File: src/rtl/uart_rx.sv
// UART receiver: 8N1/8E1/8N2/8E2 frames, mid-bit sampling with a run-time baud divisor.
// Line input is synchronised; outputs update together with a one-cycle valid pulse.
module uart_rx #(
  parameter int unsigned DATA_BITS   = 8,
  parameter int unsigned SYNC_STAGES = 2
) (
  input  logic                 clk,
  input  logic                 reset,
  input  logic                 rx_in,
  input  logic                 parity_sel,
  input  logic                 stop_sel,
  input  logic [11:0]          baud_divisor,
  output logic [DATA_BITS-1:0] data_out,
  output logic                 valid_out,
  output logic                 parity_ok,
  output logic                 frame_err,
  output logic                 busy
);

  localparam int unsigned   BW       = $clog2(DATA_BITS);
  localparam logic [BW-1:0] LAST_BIT = BW'(DATA_BITS - 1);

  typedef enum logic [2:0] {
    IDLE, START, DATA, PARITY, STOP1, STOP2, WAIT_IDLE
  } state_t;

  state_t                 state, state_next;
  logic [SYNC_STAGES-1:0] sync_q;
  logic                   rx;
  logic [11:0]            cnt, div_lat, d_eff, h_half;
  logic [BW-1:0]          bit_cnt;
  logic [DATA_BITS-1:0]   shift_q;
  logic                   par_bit, ferr_q, par_lat, stop_lat;
  logic                   sample, counting, detect, finish, ferr_final;

  assign rx       = sync_q[SYNC_STAGES-1];
  assign d_eff    = (baud_divisor < 12'd2) ? 12'd2 : baud_divisor;
  assign h_half   = d_eff >> 1;
  assign sample   = (cnt == '0);
  assign busy     = (state != IDLE);
  assign counting = state inside {START, DATA, PARITY, STOP1, STOP2};

  always_ff @(posedge clk or posedge reset) begin
    if (reset) sync_q <= '1;
    else       sync_q <= {sync_q[SYNC_STAGES-2:0], rx_in};
  end

  always_ff @(posedge clk or posedge reset) begin
    if (reset) state <= IDLE;
    else       state <= state_next;
  end

  // finish fires on the last stop sample so the registered outputs land one cycle later
  always_comb begin
    state_next = state;
    detect     = 1'b0;
    finish     = 1'b0;
    ferr_final = ferr_q;
    case (state)
      IDLE: if (!rx) begin
        detect     = 1'b1;
        state_next = START;
      end
      START: if (sample) state_next = rx ? IDLE : DATA;
      DATA: if (sample && bit_cnt == LAST_BIT) state_next = par_lat ? PARITY : STOP1;
      PARITY: if (sample) state_next = STOP1;
      STOP1: if (sample) begin
        ferr_final = ~rx;
        if (stop_lat) begin
          state_next = STOP2;
        end else begin
          finish     = 1'b1;
          state_next = rx ? IDLE : WAIT_IDLE;
        end
      end
      STOP2: if (sample) begin
        ferr_final = ferr_q | ~rx;
        finish     = 1'b1;
        state_next = rx ? IDLE : WAIT_IDLE;
      end
      WAIT_IDLE: if (rx) state_next = IDLE;
      default: state_next = IDLE;
    endcase
  end

  always_ff @(posedge clk or posedge reset) begin
    if (reset) begin
      cnt       <= '0;
      div_lat   <= '0;
      bit_cnt   <= '0;
      shift_q   <= '0;
      par_bit   <= 1'b0;
      ferr_q    <= 1'b0;
      par_lat   <= 1'b0;
      stop_lat  <= 1'b0;
      data_out  <= '0;
      valid_out <= 1'b0;
      parity_ok <= 1'b1;
      frame_err <= 1'b0;
    end else begin
      valid_out <= finish;
      if (detect) begin
        cnt      <= h_half - 12'd1;
        div_lat  <= d_eff;
        par_lat  <= parity_sel;
        stop_lat <= stop_sel;
        bit_cnt  <= '0;
        par_bit  <= 1'b0;
      end else if (counting) begin
        cnt <= sample ? (div_lat - 12'd1) : (cnt - 12'd1);
      end
      if (state == DATA && sample) begin
        shift_q <= {rx, shift_q[DATA_BITS-1:1]};
        bit_cnt <= bit_cnt + BW'(1);
      end
      if (state == PARITY && sample) par_bit <= rx;
      if ((state == STOP1 || state == STOP2) && sample) ferr_q <= ferr_final;
      if (finish) begin
        data_out  <= shift_q;
        parity_ok <= par_lat ? ~(^{shift_q, par_bit}) : 1'b1;
        frame_err <= ferr_final;
      end
    end
  end

endmodule

File: config.mk
export PLATFORM = ihp-sg13g2
export DESIGN_NAME = uart_rx
export DESIGN_NICKNAME = d
export VERILOG_FILES = /design/src/rtl/uart_rx.sv
export SDC_FILE = /design/constraint.sdc
export NUM_CORES = 1
export LEC_CHECK = 0
export ABC_AREA = 1
export CORE_MARGIN = 20
export CORE_UTILIZATION = 60
export CTS_BUF_LIST = sg13g2_buf_8
export CTS_CLUSTER_DIAMETER = 100
export DETAILED_ROUTE_END_ITERATION = 8
export DONT_BUFFER_PORTS = 1
export PLACE_DENSITY_LB_ADDON = 0.05
export SETUP_SLACK_MARGIN = 0.1
export SYNTH_ARGS = -nofsm -noshare
export SYNTH_HDL_FRONTEND = slang
export SYNTH_SLANG_ARGS = --single-unit
File: constraint.sdc
create_clock -name clk -period 1.9 [get_ports clk]
set_clock_uncertainty 0.2 [all_clocks]
set_input_delay 0.285 -clock clk [delete_from_list [all_inputs] [get_ports clk]]
set_output_delay 0.285 -clock clk [all_outputs]
set_load 0.05 [all_outputs]
==> results.json, run 1 <==
{
  "status": "finished with violations",
  "violations": "negative setup slack",
  "crit_start": "state[0]$_DFFE_PP0P_",
  "avgSynthCellArea_um2": 15.0,
  "first_pass_iters": 4,
  "grt_usage_pct": 7.37,
  "drtAntennaViolNets": 0,
  "fp.dieArea_um2": 17300,
  "setup_violations": 1,
  "globalRouteOverflowTotal": 0,
  "yosysTopAreaCellShare_pct": 53.5,
  "drv_cap": 0,
  "clk_latency_ns": 0.18,
  "drc": 0,
  "crit_path_end_kind": "register",
  "finalNonFillerCells": 429,
  "dp_cells": 370,
  "tightest_slew_ns": 0.296,
  "multiInputGateArea_um2": 2140,
  "n_antenna_cell": 0,
  "io_buffers": 0,
  "design_area_um2": 6110,
  "cp_num_buf_inv": 15,
  "cts_tree": "done",
  "finish.utilization_pct": 77.0,
  "cp_data_arrival_time_ns": 1.79,
  "cpPeakStageDelay_ns": 0.19,
  "antenna_found_initial": 0,
  "die_h_um": 132,
  "rsz0062_at_grt": "yes",
  "clock-sinks": 55,
  "dp_hpwl_um": 6680,
  "worstPathRequired_ns": 1.76,
  "vias_per_cell": 5.92,
  "period_needed_ns": 1.93,
  "vias": 2541,
  "num-fill-cells": 322,
  "synth_cell_types": 26,
  "areaGrowthSynthToFinish_pct": 21.2,
  "hold_path_end": "sync_q[1]$_DFF_PP1_",
  "p_leak_nw": 156,
  "cp_max_fo": 5,
  "post_drt_wl_per_cell_um": 22.0,
  "cpMaxStageDelayCell": "dfrbpq_2",
  "maxSlewViolCount": 0,
  "relSlewSlack_pct": 88.2,
  "finalPower_mw": 3.89,
  "first_iter_violations": 201,
  "hold_viol": 0,
  "clk_path_buf_depth": 2,
  "ys_seq_area_share_pct": 53.5,
  "die-width_um": 132,
  "synth_area_leader_cell": "dfrbpq_1",
  "wl_um": 9460,
  "final_nets": 447,
  "crit_chain": "nor2_2 > nand2_2 > inv_4 > nand3_1 > buf_1 > buf_1 > buf_1 > buf_1 > buf_1 > buf_1 > buf_1 > buf_1 > buf_1 > buf_1 > buf_1 > buf_1 > buf_1 > buf_1 > nor2b_1",
  "reg2reg_depth": 19,
  "whs_path_depth": 0,
  "start_util_pct": 63.6,
  "synth_area_leaders": "dfrbpq_1 53%, nand2_1 7.2%, a21oi_1 6.8%",
  "hold_slack_ns": 0.00204,
  "worstSetupPathType": "register to register",
  "min_path_type": "register to register",
  "htree_levels": 3,
  "placed_cell_area_um2": 5330,
  "syn_area_um2": 5040,
  "ir_worst_vdd_uv": 5670,
  "grt_pass1_wl_um": 14500,
  "synth_nets": 352,
  "holdCritStartpoint": "sync_q[0]$_DFF_PP1_",
  "core-area_um2": 7930,
  "yosysWarnings": 1,
  "max_freq_mhz": 518,
  "path_clk_slew_ns": 0.03,
  "crit_family": "buffers and inverters",
  "synth_seq_cells": 55,
  "regArea_um2": 2710,
  "cts_root_buf": "buf_8",
  "io_pins": 29,
  "gp_congestion": 0.493,
  "powerDensity_nw_per_um2": 637,
  "fp-row-count": 23,
  "cts_buffers": 9,
  "finalCritPeriodShare_pct": 102,
  "start_kind": "register",
  "grt_pass1_vias": 2403,
  "grt_max_degree": 9,
  "setup_ws_ns": -0.0290,
  "crit_top_cell": "buf_1",
  "cp_num_cells": 19,
  "nWellTaps": 0,
  "drv_fanout": 0,
  "r2r-end": "div_lat[1]$_DFFE_PP0P_",
  "synthCells": 335,
  "ff2ff_setup_slack_ns": -0.03,
  "worstReg2RegStart": "state[0]$_DFFE_PP0P_",
  "drive_gt1_share_pct": 16.1
}
-- layout by cell type (no fill, tap or decap), types with 2 or more instances in the layout --
| cell type | count |
|---|---|
| o21ai_1 | 21 |
| nor2_1 | 40 |
| nor2b_1 | 8 |
| nor3_2 | 4 |
| nor2_2 | 10 |
| a22oi_1 | 3 |
| dfrbpq_1 | 49 |
| inv_2 | 3 |
| nand2b_1 | 3 |
| a21o_1 | 5 |
| xnor2_1 | 10 |
| buf_8 | 14 |
| inv_4 | 2 |
| nand2_2 | 13 |
| nand3_1 | 14 |
| dlygate4sd3_1 | 2 |
| dfrbpq_2 | 6 |
| nor2b_2 | 3 |
| mux2_1 | 2 |
| buf_2 | 8 |
| a21oi_2 | 4 |
| inv_1 | 42 |
| nor3_1 | 3 |
| buf_1 | 75 |
| nand2_1 | 41 |
| a21oi_1 | 34 |
| or2_1 | 2 |
| nand4_1 | 4 |
-- final cells by class --
cell class | count | area share [%]
clock buffer | 9 | 3.48
clock inverter | 1 | 0.0891
inverter | 46 | 4.37
multi-input combinational | 227 | 35.0
sequential | 55 | 44.3
timing repair buffer | 91 | 12.8
-- layer usage --
metal   routed length, um  global-route usage (%)  share of wire [%]  up-vias
Metal1                  -                       -                  -     1315
Metal2               4990                    19.1                 53     1135
Metal3               3970                    11.2                 42       91
Metal4                494                   0.135                5.2        0
Metal5                  0                       0                  0        -
-- cells by family after synthesis --
family	synth area share (%)
AO/OA/AOI/OAI	12.8
XOR/XNOR	3.17
buffers and inverters	6.23
flip-flops	53.5
multiplexers	0.720
AND/OR/NAND/NOR	23.6
-- state kept, by name, summed over array words and instances (netlist names), 2 cells and up --
| signal | flops |
|---|---|
| cnt | 12 |
| div_lat | 12 |
| data_out | 8 |
| shift_q | 8 |
| bit_cnt | 3 |
| state | 3 |
| sync_q | 2 |
-- per-stage QoR --
step	setup WS, ns	setup TNS (ns)
2_1_floorplan	0.168	0
3_3_place_gp	0.105	0
3_5_place_dp	0.0543	0
4_1_cts	0.0908	0
5_1_grt	-0.155	-0.368
6_report	-0.0290	-0.0290
-- repair_timing --
item                                   CTS  global route
gates cloned                             0             0
gates resized for setup                  7            40
setup buffers                           28            19
endpoints found under the hold margin    1             1
hold buffers                             1             1
setup endpoints to repair                3            18
pin swaps                                7            13
-- synth_stat cells, drive strengths merged --
| cell type | n |
|---|---|
| a21oi | 38 |
| nor2 | 50 |
| o21ai | 21 |
| nor2b | 11 |
| mux2 | 2 |
| xor2 | 1 |
| nor3 | 7 |
| dfrbpq | 55 |
| a22oi | 3 |
| a221oi | 1 |
| nand2b | 4 |
| buf | 7 |
| nand4 | 4 |
| inv | 46 |
| nand3 | 14 |
| or2 | 2 |
| nand2 | 54 |
| xnor2 | 10 |
| a21o | 5 |
-- report_power, final --
group,switching (mW),internal (mW)
Combinational,0.692,0.483
Sequential,0.106,1.99
Clock,0.265,0.350
Total,1.06,2.83
-- worst max-delay path by stage --
stage | endpoint | slack (ns)
after global placement | cnt[10]$_DFFE_PP0P_ | 0.11
after floorplan | cnt[10]$_DFFE_PP0P_ | 0.17
after CTS | cnt[10]$_DFFE_PP0P_ | 0.09
after global routing | div_lat[1]$_DFFE_PP0P_ | -0.16
after detailed placement | cnt[10]$_DFFE_PP0P_ | 0.05
final | div_lat[1]$_DFFE_PP0P_ | -0.03
Power figures use the tool's default switching activity.
==> inputs of run 2 (changes only) <==
--- a/config.mk
+++ b/config.mk
@@ -12,7 +12,8 @@
 export CTS_CLUSTER_DIAMETER = 100
 export DETAILED_ROUTE_END_ITERATION = 8
 export DONT_BUFFER_PORTS = 1
-export PLACE_DENSITY_LB_ADDON = 0.05
+export PLACE_DENSITY = 0.78
+export REMOVE_ABC_BUFFERS = 1
 export SETUP_SLACK_MARGIN = 0.1
 export SYNTH_ARGS = -nofsm -noshare
 export SYNTH_HDL_FRONTEND = slang
==> run 2 against run 1 <==
Critical path depth down 6. Largest power group unchanged. Register-to-register slack better by 0.05 ns. Critical endpoint is now cnt[8]$_DFFE_PP0P_. The run now ends clean. Setup slack better by 0.052 ns. Fmax up 2.8%. First-iteration DRC count down 2.0%.
==> results.json, run 2 (synthesis results as in run 1) <==
{
  "setup_violations": 0,
  "rsz0062_at_grt": "yes",
  "wl_um": 9510,
  "layout_commonest_cell": "buf_1",
  "max_freq_mhz": 533,
  "vias_per_cell": 6.09,
  "status": "finished clean",
  "drc": 0,
  "sw_frac_of_total_pct": 27.5,
  "worstReg2RegStart": "sync_q[1]$_DFF_PP1_",
  "ir_worst_vdd_uv": 5590,
  "antenna_found_initial": 0,
  "largestRegisters": "cnt x12, div_lat x12",
  "cts_buffers": 9,
  "clk_path_buf_depth": 2,
  "grt_usage_pct": 7.27,
  "ff2ff_setup_slack_ns": 0.02,
  "hold_viol": 0,
  "powerDensity_nw_per_um2": 653,
  "first_pass_iters": 4,
  "use_metal3_pct": 11.7,
  "worstSetupPathType": "register to register",
  "grt_util_metal2_pct": 18.1,
  "cts_root_buf": "buf_8",
  "drtAntennaViolNets": 0,
  "grt_pass1_vias": 2386,
  "start_util_pct": 63.6,
  "p_comb_share_pct": 29.5,
  "maxSlewViolCount": 0,
  "cts_tree": "done",
  "crit_start": "sync_q[1]$_DFF_PP1_",
  "first_iter_violations": 197,
  "power_frac_clock_pct": 15.8,
  "n_antenna_cell": 0,
  "cp_data_arrival_time_ns": 1.73,
  "vias": 2540,
  "tns_ns": 0,
  "gp_congestion": 0.491,
  "globalRouteOverflowTotal": 0,
  "tightest_slew_ns": 0.278,
  "grt_pass1_wl_um": 14300,
  "io_pins": 29,
  "io_buffers": 0,
  "core-area_um2": 7930,
  "grt_max_degree": 9,
  "clock-sinks": 55,
  "switching_power_mw": 1.06,
  "drive_gt1_share_pct": 12.5,
  "num-fill-cells": 346,
  "htree_levels": 3,
  "worstPathRequired_ns": 1.75,
  "drv_fanout": 0,
  "p_int_mw": 2.79,
  "multiInputGateArea_um2": 2080,
  "die_h_um": 132,
  "period_needed_ns": 1.88,
  "holdCritStartpoint": "sync_q[0]$_DFF_PP1_",
  "final_cell_mix": "64 x buf_1, 51 x dfrbpq_1, 49 x nand2_1, 44 x inv_1, 42 x nor2_1",
  "top_usage_layer": "Metal2",
  "p_leak_nw": 164,
  "die-width_um": 132,
  "clk_latency_ns": 0.17,
  "dp_hpwl_um": 6750,
  "nWellTaps": 0,
  "crit_path_end_kind": "register",
  "relSlewSlack_pct": 88.9,
  "hold_slack_ns": 0.00501,
  "cp_max_fo": 7,
  "drv_cap": 0,
  "finalCritPeriodShare_pct": 98.8,
  "seqPwrFrac_pct": 54.7,
  "regArea_um2": 2700,
  "post_drt_wl_per_cell_um": 22.8,
  "placed_cell_area_um2": 5240,
  "final_nets": 435,
  "areaGrowthSynthToFinish_pct": 17.0,
  "min_path_type": "register to register",
  "start_kind": "register",
  "fp.dieArea_um2": 17300,
  "fp-row-count": 23,
  "use_metal4_pct": 0,
  "design_area_um2": 5890,
  "path_clk_slew_ns": 0.03
}
[run 2: area by class of cell]
cell class,count,area share (%)
sequential,55,45.8
multi-input combinational,227,35.4
timing repair buffer,79,10.6
inverter,46,4.46
clock buffer,9,3.60
clock inverter,1,0.0923
[run 2: final timing paths]
kind / to / cells after the start
setup / recovery: cnt[8]$_DFFE_PP0P_ / 13
hold / removal: sync_q[1]$_DFF_PP1_ / 0
setup reg to reg: cnt[8]$_DFFE_PP0P_ / 13
hold reg to reg: sync_q[1]$_DFF_PP1_ / 0
max in group asynchronous: div_lat[5]$_DFFE_PP0P_ / 3
min in group asynchronous: cnt[9]$_DFFE_PP0P_ / 1
[run 2: power groups by stage]
stage          clock network [mW]  logic [mW]  registers (mW)
5_1_grt                     0.656        1.26            2.13
3_3_place_gp                    0       0.887            2.10
3_5_place_dp                    0       0.913            2.11
6_report                    0.608        1.14            2.10
4_1_cts                     0.621       0.984            2.10
2_1_floorplan                   0       0.692            2.07
[run 2: per-layer routing]
layer / wire length (um) / part of all wire [%]
Metal5: 29 / 0.31
Metal2: 4740 / 50
Metal3: 4090 / 43
Metal4: 647 / 6.8
[run 2: stage by stage]
step,util [%],instances,total power [mW],setup WS [ns]
2_1_floorplan,-,328,2.77,-0.0425
3_3_place_gp,66.1,362,2.99,0.0969
3_5_place_dp,66.1,362,3.03,0.00560
4_1_cts,72.0,401,3.71,0.0795
5_1_grt,74.3,417,4.04,-0.132
6_report,74.3,417,3.85,0.0232
[run 2: repair_timing]
action,4_1_cts,5_1_grt
gates resized for setup,11,16
setup endpoints to repair,3,9
pin swaps,9,12
setup buffers,28,16
endpoints found under the hold margin,1,0
hold buffers,1,0
[run 2: critical path, stage by stage (launching register included)]
cell	delay, ns
dfrbpq_2	0.20
inv_4	0.03
nor2_2	0.06
nand2_2	0.14
buf_2	0.12
buf_8	0.08
a21oi_1	0.09
nor2b_2	0.15
nand4_1	0.17
nor3_2	0.16
buf_1	0.11
buf_1	0.08
xnor2_1	0.10
a21oi_1	0.07
==> inputs of run 3 (changes only) <==
--- a/config.mk
+++ b/config.mk
@@ -8,7 +8,6 @@
 export ABC_AREA = 1
 export CORE_MARGIN = 20
 export CORE_UTILIZATION = 60
-export CTS_BUF_LIST = sg13g2_buf_8
 export CTS_CLUSTER_DIAMETER = 100
 export DETAILED_ROUTE_END_ITERATION = 8
 export DONT_BUFFER_PORTS = 1
==> run 3 against run 2 <==
The run now ends with negative setup slack unresolved. Setup slack got worse by 0.042 ns. Sequential power about the same. Total power decreased by 5.3%. Critical path depth increased by 7. First-iteration DRC count decreased by 10%. Worst hold slack improved by 0.0066 ns. Via count increased by 1.1%. Non-clock buffer count increased by 6. Cell count increased by 1.4%. Critical path type unchanged. Largest cell class unchanged. Largest power group unchanged. Highest routed layer unchanged.
==> results.json, run 3 (synthesis results as in run 1) <==
{
  "clk_path_buf_depth": 2,
  "cts_buffers": 9,
  "vias": 2568,
  "vias_per_cell": 6.07,
  "finalCritPeriodShare_pct": 101,
  "core-area_um2": 7930,
  "drv_cap": 0,
  "wl_um": 9450,
  "globalRouteOverflowTotal": 0,
  "nWellTaps": 0,
  "drv_fanout": 0,
  "clk_latency_ns": 0.23,
  "areaGrowthSynthToFinish_pct": 17.9,
  "sw_frac_of_total_pct": 28.2,
  "status": "finished with violations",
  "first_pass_iters": 4,
  "rsz0062_at_grt": "yes",
  "io_buffers": 0,
  "path_clk_slew_ns": 0.05,
  "hold_viol": 0,
  "gp_congestion": 0.491,
  "final_cell_mix": "62 x buf_1, 50 x dfrbpq_1, 48 x nand2_1, 44 x inv_1, 42 x nor2_1",
  "place_ws_ns": 0.00560,
  "seqPwrFrac_pct": 57.5,
  "final_nets": 441,
  "n_antenna_cell": 0,
  "die-width_um": 132,
  "cpPeakStageDelay_ns": 0.21,
  "violations": "negative setup slack",
  "start_kind": "register",
  "max_freq_mhz": 521,
  "drtAntennaViolNets": 0,
  "start_util_pct": 63.6,
  "grt_max_degree": 9,
  "setup_violations": 2,
  "dp_hpwl_um": 6750,
  "maxSlewViolCount": 0,
  "tightest_slew_ns": 0.279,
  "period_needed_ns": 1.92,
  "power_frac_clock_pct": 11.2,
  "tns_ns": -0.0199,
  "die_h_um": 132,
  "worstSetupPathType": "register to register",
  "hold_slack_ns": 0.0116,
  "crit_chain": "inv_4 > nor2_2 > buf_1 > buf_1 > buf_1 > buf_1 > buf_2 > buf_1 > buf_1 > buf_1 > buf_1 > buf_1 > buf_1 > buf_1 > buf_2 > a21oi_2 > nor2_2 > o21ai_1 > nor2_1 > a21oi_1",
  "cts_tree": "done",
  "antenna_found_initial": 0,
  "powerDensity_nw_per_um2": 614,
  "drc": 0,
  "grt_usage_pct": 7.30,
  "htree_levels": 3,
  "p_int_mw": 2.62,
  "grt_pass1_vias": 2458,
  "fp.dieArea_um2": 17300,
  "io_pins": 29,
  "cpMaxStageDelayCell": "dfrbpq_2",
  "cts_root_buf": "buf_4",
  "layout_commonest_cell": "buf_1",
  "crit_path_end_kind": "register",
  "largestRegisters": "cnt x12, div_lat x12",
  "cp_data_arrival_time_ns": 1.82,
  "cp_max_fo": 6,
  "switching_power_mw": 1.03,
  "first_iter_violations": 177,
  "min_path_type": "register to register",
  "drive_gt1_share_pct": 12.5,
  "post_drt_wl_per_cell_um": 22.3,
  "relSlewSlack_pct": 88.9,
  "worstPathRequired_ns": 1.80,
  "num-fill-cells": 343,
  "grt_pass1_wl_um": 14600,
  "clock-sinks": 55,
  "setup_ws_ns": -0.0188,
  "p_leak_nw": 161,
  "fp-row-count": 23,
  "crit_top_cell": "buf_1",
  "ir_worst_vdd_uv": 4530,
  "p_comb_share_pct": 31.2
}
==> run 3: final cells by class <==
| type | instances | area (um2) | area share [%] |
|---|---|---|---|
| clock inverters | 1 | 5.44 | 0.0916 |
| clock buffers | 9 | 131 | 2.20 |
| repair buffers | 85 | 751 | 12.6 |
| multi-input cells | 227 | 2090 | 35.1 |
| inverters | 46 | 263 | 4.43 |
| flip-flops and latches | 55 | 2700 | 45.5 |
==> run 3: path summary, 6_finish.rpt <==
check	start	end	slack (ns)	depth (start not counted)
max	sync_q[1]$_DFF_PP1_	state[1]$_DFFE_PP0P_	-0.02	20
min	sync_q[0]$_DFF_PP1_	sync_q[1]$_DFF_PP1_	0.01	0
max reg2reg	sync_q[1]$_DFF_PP1_	state[1]$_DFFE_PP0P_	-0.02	20
min reg2reg	sync_q[0]$_DFF_PP1_	sync_q[1]$_DFF_PP1_	0.01	0
max in group asynchronous	reset	div_lat[5]$_DFFE_PP0P_	0.92	3
min in group asynchronous	reset	cnt[10]$_DFFE_PP0P_	0.11	1
==> run 3: per-layer routing <==
layer / vias up / track usage [%] / wire [um]
Metal4: 5 / 0 / 739
Metal1: 1294 / - / -
Metal5: - / 0 / 37
Metal3: 139 / 11.6 / 4030
Metal2: 1130 / 18.5 / 4640
==> run 3: power by group through the flow <==
stage / Clock, mW / Combinational (mW) / Sequential [mW]
after floorplan: 0 / 0.692 / 2.07
after global placement: 0 / 0.887 / 2.10
after detailed placement: 0 / 0.913 / 2.11
after CTS: 0.417 / 0.994 / 2.10
after global routing: 0.454 / 1.27 / 2.12
final: 0.410 / 1.14 / 2.10
==> run 3: repair_timing <==
action / 4_1_cts / 5_1_grt
pin swaps: 9 / 11
hold buffers: 10 / 0
setup endpoints to repair: 3 / 9
setup buffers: 28 / 13
endpoints found under the hold margin: 10 / 0
gates resized for setup: 9 / 18
==> run 3: critical path: cells and delay by family (launching register included) <==
family,cells,cell delay (ns)
flip-flops,1,0.21
AO/OA/AOI/OAI,3,0.25
buffers and inverters,14,0.88
AND/OR/NAND/NOR,3,0.24
==> run 3: per-stage QoR <==
stage,std cells,total power [mW],utilization (%),instance area (um2)
floorplan,328,2.77,-,4980
global placement,362,2.99,66.1,5240
detailed placement,362,3.03,66.1,5240
CTS,410,3.51,72.7,5770
global route,423,3.84,74.9,5940
finish,423,3.65,74.9,5940
